## config.mk

```make
export PLATFORM = ihp-sg13g2
export DESIGN_NAME = apb_master_nslv
export DESIGN_NICKNAME = d
export VERILOG_FILES = /design/src/rtl/apb_master_nslv.sv
export SDC_FILE = /design/constraint.sdc
export NUM_CORES = 1
export LEC_CHECK = 0
export BUFFER_PORTS_ARGS = -buffer_cell sg13g2_buf_1
export CAP_MARGIN = 25
export CORE_ASPECT_RATIO = 0.6
export CORE_MARGIN = 20
export CORE_UTILIZATION = 49
export CTS_BUF_LIST = sg13g2_buf_2
export CTS_CLUSTER_DIAMETER = 30
export DETAILED_ROUTE_END_ITERATION = 10
export GPL_TIMING_DRIVEN = 0
export PLACE_DENSITY = 0.94
export SLEW_MARGIN = 20
export SYNTH_ARGS = -nofsm -noshare
export SYNTH_HDL_FRONTEND = slang
export SYNTH_SLANG_ARGS = --single-unit
```

## constraint.sdc

```tcl
create_clock -name PCLK -period 5.7 [get_ports PCLK]
set_clock_uncertainty 0.2 [all_clocks]
set_input_delay 0.855 -clock PCLK [delete_from_list [all_inputs] [get_ports PCLK]]
set_output_delay 0.855 -clock PCLK [all_outputs]
set_load 0.02 [all_outputs]
```

## src/rtl/apb_master_nslv.sv

```systemverilog
// APB master bridging a single CPU request port to NUM_SLV APB slaves (IDLE/SETUP/ACCESS).
// Optional ACCESS wait-limit enabled by defining APB_MASTER_NSLV_TIMEOUT_EN.
module apb_master_nslv #(
  parameter int unsigned NUM_SLV     = 6,
  parameter logic [31:0] BASE_ADDR   = 32'h1000_0000,
  parameter int unsigned TIMEOUT_CYC = 16
) (
  input  logic                    PCLK,
  input  logic                    PRESET,
  input  logic                    transfer,
  input  logic                    write,
  input  logic [31:0]             addr,
  input  logic [31:0]             wdata,
  output logic [31:0]             rdata,
  output logic                    ready,
  output logic                    err,
  output logic [31:0]             PADDR,
  output logic [31:0]             PWDATA,
  output logic                    PWRITE,
  output logic                    PENABLE,
  output logic [NUM_SLV-1:0]      PSEL,
  input  logic [32*NUM_SLV-1:0]   PRDATA,
  input  logic [NUM_SLV-1:0]      PREADY
);

  typedef enum logic [1:0] {
    IDLE   = 2'd0,
    SETUP  = 2'd1,
    ACCESS = 2'd2
  } state_e;

  state_e state_q, state_d;

  logic [31:0] paddr_q, paddr_d;
  logic [31:0] pwdata_q, pwdata_d;
  logic        pwrite_q, pwrite_d;
  logic        hit_q, hit_d;
  logic [3:0]  idx_q, idx_d;

  logic               addr_hit;
  logic [NUM_SLV-1:0] sel_onehot;
  logic               sel_ready;
  logic [31:0]        sel_rdata;
  logic               timeout;
  logic               done;

  assign addr_hit = (addr[31:16] == BASE_ADDR[31:16]) && (32'(addr[15:12]) < NUM_SLV);

  // Slave selection is computed from the index latched at request time, so
  // PREADY/PRDATA of every other slave never reach the completion logic.
  always_comb begin
    sel_onehot = '0;
    sel_ready  = 1'b0;
    sel_rdata  = '0;
    for (int unsigned i = 0; i < NUM_SLV; i++) begin
      if (hit_q && (idx_q == 4'(i))) begin
        sel_onehot[i] = 1'b1;
        sel_ready     = PREADY[i];
        sel_rdata     = PRDATA[32*i +: 32];
      end
    end
  end

`ifdef APB_MASTER_NSLV_TIMEOUT_EN
  logic [7:0] wait_cnt_q, wait_cnt_d;

  always_comb begin
    wait_cnt_d = wait_cnt_q;
    if (state_q == SETUP) begin
      wait_cnt_d = '0;
    end else if ((state_q == ACCESS) && !sel_ready) begin
      wait_cnt_d = wait_cnt_q + 8'd1;
    end
  end

  always_ff @(posedge PCLK or posedge PRESET) begin
    if (PRESET) begin
      wait_cnt_q <= '0;
    end else begin
      wait_cnt_q <= wait_cnt_d;
    end
  end

  assign timeout = (state_q == ACCESS) && hit_q && !sel_ready &&
                   (wait_cnt_q == 8'(TIMEOUT_CYC - 1));
`else
  assign timeout = 1'b0;
`endif

  assign done = (state_q == ACCESS) && (!hit_q || sel_ready || timeout);

  always_ff @(posedge PCLK or posedge PRESET) begin
    if (PRESET) begin
      state_q <= IDLE;
    end else begin
      state_q <= state_d;
    end
  end

  always_comb begin
    state_d = state_q;
    case (state_q)
      IDLE:    if (transfer) state_d = SETUP;
      SETUP:   state_d = ACCESS;
      ACCESS:  if (done) state_d = IDLE;
      default: state_d = IDLE;
    endcase
  end

  always_comb begin
    PSEL    = '0;
    PENABLE = 1'b0;
    ready   = 1'b0;
    err     = 1'b0;
    rdata   = '0;
    case (state_q)
      SETUP: begin
        PSEL = sel_onehot;
      end
      ACCESS: begin
        PSEL    = sel_onehot;
        PENABLE = 1'b1;
        ready   = done;
        err     = done && (!hit_q || timeout);
        if (done && hit_q && sel_ready) begin
          rdata = sel_rdata;
        end
      end
      default: ;
    endcase
  end

  always_comb begin
    paddr_d  = paddr_q;
    pwdata_d = pwdata_q;
    pwrite_d = pwrite_q;
    hit_d    = hit_q;
    idx_d    = idx_q;
    if ((state_q == IDLE) && transfer) begin
      paddr_d  = addr;
      pwdata_d = wdata;
      pwrite_d = write;
      hit_d    = addr_hit;
      idx_d    = addr[15:12];
    end
  end

  always_ff @(posedge PCLK or posedge PRESET) begin
    if (PRESET) begin
      paddr_q  <= '0;
      pwdata_q <= '0;
      pwrite_q <= 1'b0;
      hit_q    <= 1'b0;
      idx_q    <= '0;
    end else begin
      paddr_q  <= paddr_d;
      pwdata_q <= pwdata_d;
      pwrite_q <= pwrite_d;
      hit_q    <= hit_d;
      idx_q    <= idx_d;
    end
  end

  assign PADDR  = paddr_q;
  assign PWDATA = pwdata_q;
  assign PWRITE = pwrite_q;

endmodule

```

==> flow_summary.ini, run 1 <==
[clock_tree]
hold_buffers = 0
clock-sinks = 68
cts_resized = 0
cts_tree = built
ctsRootBufferMaster = buf_2
clk-insertion-delay-late_ns = 0.32
cts_buffers = 17
cts.clk_slew.worst_paths_ns = 0.06
cts_setup_buffers = 0
clock_path_buffers = 2
cts-htree-levels = 4

[pwr]
clockPowerShare_pct = 10.4
power.switching_mw = 0.512
sw_frac_of_total_pct = 30.7
total_leakage_power_nw = 374
cellPowerDensity_mw_per_mm2 = 139
power_frac_seq_pct = 50.5
ir_drop_uv = 1720
combPwrFrac_pct = 39.0
internal_power_mw = 1.15

[logic_synthesis]
ys.flop_type = dfrbpq_1
synth.distinct_cells = 33
synth_compound_area_share_pct = 14.8
synth_fp_nets = 754
synthCells = 488
syn_area_mm2 = 0.00869
ys_seq_area_share_pct = 38.3
synthSimpleGateAreaFrac_pct = 15.7
syn_area_per_cell_um2 = 17.8
synth.area.mux_share_pct = 23.0
synth_xor_area_share_pct = 0
synth_comb_area_leader = multiplexers
synth_warnings = 1
ys_ff_latch = 68

[routing]
wl_um = 34700
routedWlPerCell_um = 36.9
drt_first_pass_iters = 5
metal2Wirelength_um = 16000
drc = 0
detailedRoute.firstIterationViolations = 557
ant_nets = 0
wl_metal4_um = 1860
via_per_inst = 6.30
vias = 5926
metal3_length_um = 16400

[setup_path]
start_kind = flip-flop
crit_buf_inv = 8
path_class = reg2out
slowest_delay_ns = 0.24
cp_slowest_cell = dfrbpq_1
end_kind = output port
path_common_cell = buf_1
path_cells = buf_16 -> buf_16 -> buf_1 -> buf_4 -> buf_1 -> buf_2 -> buf_1 -> mux2_1 -> a21oi_1 -> nor4_1 -> buf_1
crit_fanout = 8
cp_data_arrival_time_ns = 2.35
required_ns = 4.64
crit_family = buffers and inverters

[place]
place_ws_ns = 2.54
dp.final_hpwl_um = 30600
io_buffers = 371
place_area_mm2 = 0.0118
gp_congestion = 0.651
dpl.cell_count = 912

[cells_and_area]
multiInputGateArea_mm2 = 0.00465
layout.nets = 1197
n_antenna_cell = 0
fin_area_mm2 = 0.0120
area_growth_pct = 37.9
fill_cells = 814
layout-drive-gt1-share_pct = 6.27
instances_no_fill = 941
seqCellArea_mm2 = 0.00333

[timing]
slew_headroom_pct = 83.5
tns_ns = 0
setup_slack_ns = 2.30
fin_crit_sh_pct = 59.7
rsz0062_at_grt = false
setup_viol = 0
hold_slack_ns = 0.118
max_freq_mhz = 294
finalMaxSlewViolations = 0
worstMarginPinSlew_ns = 0.414
period_minus_slack_ns = 3.40
hold_violations = 0
drv_fanout = 1

[die]
start_util_pct = 51.6
die_x_um = 212
num_rows = 26
die_y_um = 143
core-area_mm2 = 0.0168
die_area_mm2 = 0.0303
tapCellCount = 0
io_pins = 372

[global_route]
grt_pass1_wl_um = 47800
grtUsageTotal_pct = 14.5
grt_max_degree = 17
overflow = 0
antenna_found_initial = 0
grt_pass1_vias = 5967

[status]
violations = max-fanout violations
outcome = finished, violations left

[flow_run]
cap_violations = 0

[min_path]
worst_hold_path_type = reg2reg
[registers in the layout, summed over array words and instances (netlist names)]
signal,cells
PADDR,32
PWDATA,32
state_q,2
hit_q,1
PWRITE,1
[power by group through the flow]
| stage | combinational, mW | sequential [mW] | clock [mW] |
|---|---|---|---|
| global placement | 0.593 | 0.847 | 0 |
| floorplan | 0.325 | 0.917 | 0 |
| global route | 0.682 | 0.850 | 0.194 |
| finish | 0.650 | 0.842 | 0.174 |
| CTS | 0.640 | 0.843 | 0.176 |
| detailed placement | 0.637 | 0.852 | 0 |
[cell families after synthesis]
logic type,Yosys count
multiplexers,109
buffers and inverters,75
flip-flops,68
AO/OA/AOI/OAI,106
AND/OR/NAND/NOR,130
[metrics by stage]
| stage | utilization, % | total power [mW] |
|---|---|---|
| floorplan | - | 1.24 |
| global placement | 67.6 | 1.44 |
| detailed placement | 69.9 | 1.49 |
| CTS | 71.2 | 1.66 |
| global route | 71.2 | 1.73 |
| finish | 71.2 | 1.67 |
[cell usage after synthesis, types with 13 or more instances]
cell,number,share of area [%]
a221oi_1,49,8.2
a22oi_1,22,2.7
and3_1,16,2.3
buf_1,23,1.9
buf_2,17,1.8
dfrbpq_1,68,38
inv_1,22,1.4
mux2_1,108,23
nand2_1,20,1.7
nand3_1,13,1.4
nand3b_1,17,2.5
o21ai_1,24,2.5
[metal layers]
metal / part of all wire, % / global-route usage (%) / vias up
Metal1: - / - / 2784
Metal2: 46 / 33.0 / 2781
Metal3: 47 / 25.5 / 329
Metal4: 5.4 / 0.472 / 32
Metal5: 1.0 / 0 / -
[cells in the final DEF, fill, tap and decap left out, types with 2 or more instances in the layout]
cell type / n
nor2b_2: 2
o21ai_1: 24
inv_1: 34
nand2_1: 20
nor4_1: 7
dfrbpq_1: 68
nand3b_1: 17
and2_1: 6
nor2b_1: 9
buf_8: 2
buf_16: 2
nor3_1: 4
nand3_1: 13
a221oi_1: 49
buf_4: 9
and3_1: 16
buf_2: 34
nor2_1: 9
nor3_2: 5
buf_1: 447
a21oi_1: 5
nand4_1: 2
nand2b_1: 8
and4_1: 6
mux2_1: 108
a21o_1: 6
a22oi_1: 22
nand2b_2: 2
[layout make-up]
type,count,area share (%)
multi-input combinational,345,38.8
sequential,68,27.8
timing repair buffer,424,25.7
buffer,53,4.92
clock buffer,17,1.29
inverter,22,0.999
clock inverter,12,0.545
[path summary, 6_finish.rpt]
path	slack [ns]	from	cells after the start	to
worst min register to register	0.12	PWDATA[28]$_DFFE_PP0P_	1	PWDATA[28]$_DFFE_PP0P_
worst max-delay path	2.30	PADDR[12]$_DFFE_PP0P_	11	rdata[28]
worst max register to register	4.04	PADDR[13]$_DFFE_PP0P_	7	PADDR[13]$_DFFE_PP0P_
max in group asynchronous	4.02	PRESET	5	PWDATA[16]$_DFFE_PP0P_
min in group asynchronous	0.71	PRESET	3	PWDATA[30]$_DFFE_PP0P_
worst min-delay path	0.12	PWDATA[28]$_DFFE_PP0P_	1	PWDATA[28]$_DFFE_PP0P_
No activity file was read; power rests on OpenSTA's default activity.
==> inputs of run 2 (changes only) <==
--- a/config.mk
+++ b/config.mk
@@ -9,12 +9,12 @@
 export CAP_MARGIN = 25
 export CORE_ASPECT_RATIO = 0.6
 export CORE_MARGIN = 20
-export CORE_UTILIZATION = 49
+export CORE_UTILIZATION = 45
 export CTS_BUF_LIST = sg13g2_buf_2
 export CTS_CLUSTER_DIAMETER = 30
 export DETAILED_ROUTE_END_ITERATION = 10
 export GPL_TIMING_DRIVEN = 0
-export PLACE_DENSITY = 0.94
+export PLACE_DENSITY = 0.88
 export SLEW_MARGIN = 20
 export SYNTH_ARGS = -nofsm -noshare
 export SYNTH_HDL_FRONTEND = slang
==> constraint.sdc (replaced) <==
create_clock -name PCLK -period 3.4 [get_ports PCLK]
set_clock_uncertainty 0.2 [all_clocks]
set_input_delay 0.51 -clock PCLK [delete_from_list [all_inputs] [get_ports PCLK]]
set_output_delay 0.51 -clock PCLK [all_outputs]
set_load 0.02 [all_outputs]
==> run 2 against run 1 <==
  * The flow still finishes with violations (max-fanout violations)
  * Via count barely moved
  * Sequential share of layout area barely moved
  * Count of clock-buffer cells in the layout did not move
  * Sequential power rose by 67%
  * Highest routed layer unchanged
  * Die area rose by 6.8%
  * Routed wire length rose by 0.78%
  * First-iteration DRC count fell by 3.2%
  * Clock power rose by 69%
==> flow_summary.ini, run 2 (synthesis results as in run 1) <==
[global_route]
grt_pass1_wl_um = 48500
overflow = 0
grt_max_degree = 17
grt_pass1_vias = 6120
grtUsageTotal_pct = 13.8
antenna_found_initial = 0

[die]
die_y_um = 148
die_x_um = 219
tapCellCount = 0
die_area_mm2 = 0.0324
core-area_mm2 = 0.0183
io_pins = 372
num_rows = 27
start_util_pct = 47.6

[timing]
hold_violations = 0
worstMarginPinSlew_ns = 0.432
slew_headroom_pct = 82.8
hold_slack_ns = 0.121
max_freq_mhz = 331
rsz0062_at_grt = false
tns_ns = 0
fin_crit_sh_pct = 88.9
finalMaxSlewViolations = 0
period_minus_slack_ns = 3.02
setup_viol = 0
drv_fanout = 1

[cells_and_area]
postLayoutCoreUtil_pct = 65.7
fin_area_mm2 = 0.0120
seqCellArea_mm2 = 0.00333
layout-drive-gt1-share_pct = 6.26
area_growth_pct = 38.0
layout_common_cells = 448 x buf_1, 108 x mux2_1, 68 x dfrbpq_1
layout.nets = 1198
multiInputGateArea_mm2 = 0.00465
final_common_cell = buf_1
fill_cells = 948
n_antenna_cell = 0

[setup_path]
required_ns = 2.69
path_class = reg2out
cp_data_arrival_time_ns = 2.31
crit_fanout = 8
end_kind = output port
start_kind = flip-flop

[min_path]
worst_hold_path_type = reg2reg

[routing]
detailedRoute.firstIterationViolations = 539
ant_nets = 0
vias = 5928
routedWlPerCell_um = 37.1
drt_first_pass_iters = 5
drc = 0
via_per_inst = 6.29
wl_um = 34900
metal2Wirelength_um = 16400
metal3_length_um = 16200
wl_metal4_um = 1540

[place]
gp_congestion = 0.645
dp.final_hpwl_um = 30900
io_buffers = 371
place_area_mm2 = 0.0118

[status]
outcome = finished, violations left
violations = max-fanout violations

[flow_run]
cap_violations = 0

[pwr]
ir_drop_uv = 5680
total_leakage_power_nw = 456
power_mw = 2.79
cellPowerDensity_mw_per_mm2 = 233

[clock_tree]
cts_resized = 0
cts_setup_buffers = 0
cts_tree = built
clock_path_buffers = 2
cts.clk_slew.worst_paths_ns = 0.06
clk-insertion-delay-late_ns = 0.32
clock-sinks = 68
cts_buffers = 17
ctsRootBufferMaster = buf_2
cts-htree-levels = 4
hold_buffers = 0
run 2: cell count changes in the layout (fill, tap and decap cells not counted), sizes merged:
cell,delta
buf,+1
run 2: cell type report:
cell class / count / share of cell area (%)
repair buffers: 425 / 25.7
inverters: 22 / 0.998
plain buffers: 53 / 4.91
clock inverters: 12 / 0.544
multi-input cells: 345 / 38.8
flip-flops and latches: 68 / 27.8
clock buffers: 17 / 1.29
run 2: worst max-delay path, stage by stage (launching register included):
cell      delay [ns]
dfrbpq_1        0.23
buf_16          0.10
buf_16          0.07
buf_1           0.21
buf_4           0.18
buf_1           0.24
buf_2           0.18
buf_1           0.23
mux4_1          0.15
nand2_1         0.07
a221oi_1        0.16
buf_1           0.17
run 2: final timing paths:
path                       cells past startpoint                     end  slack, ns             startpoint
max in group asynchronous                      6  PWDATA[25]$_DFFE_PP0P_       1.97                 PRESET
min                                            1    PADDR[8]$_DFFE_PP0P_       0.12   PADDR[8]$_DFFE_PP0P_
min in group asynchronous                      3  state_q[1]$_DFFE_PP0P_       0.37                 PRESET
min reg2reg                                    1    PADDR[8]$_DFFE_PP0P_       0.12   PADDR[8]$_DFFE_PP0P_
max                                           11               rdata[30]       0.38  PADDR[12]$_DFFE_PP0P_
max reg2reg                                    7   PADDR[13]$_DFFE_PP0P_       1.72  PADDR[13]$_DFFE_PP0P_
run 2: report_power, final:
group,total [mW],internal (mW),switching [mW]
sequential,1.41,1.34,0.0705
combinational,1.09,0.488,0.600
clock,0.294,0.108,0.186
total,2.79,1.94,0.856
run 2: per-layer routing:
metal   track usage (%)  vias up  part of all wire, %
Metal4            0.651       60                  4.4
Metal5            0.706        -                  2.2
Metal2             30.5     2710                   47
Metal1                -     2793                    -
Metal3             24.1      365                   46
run 2: per-stage QoR:
stage	std cells	setup WS, ns
floorplan	488	1.29
finish	942	0.378
global placement	859	0.846
global route	942	0.164
CTS	942	0.341
detailed placement	913	0.706
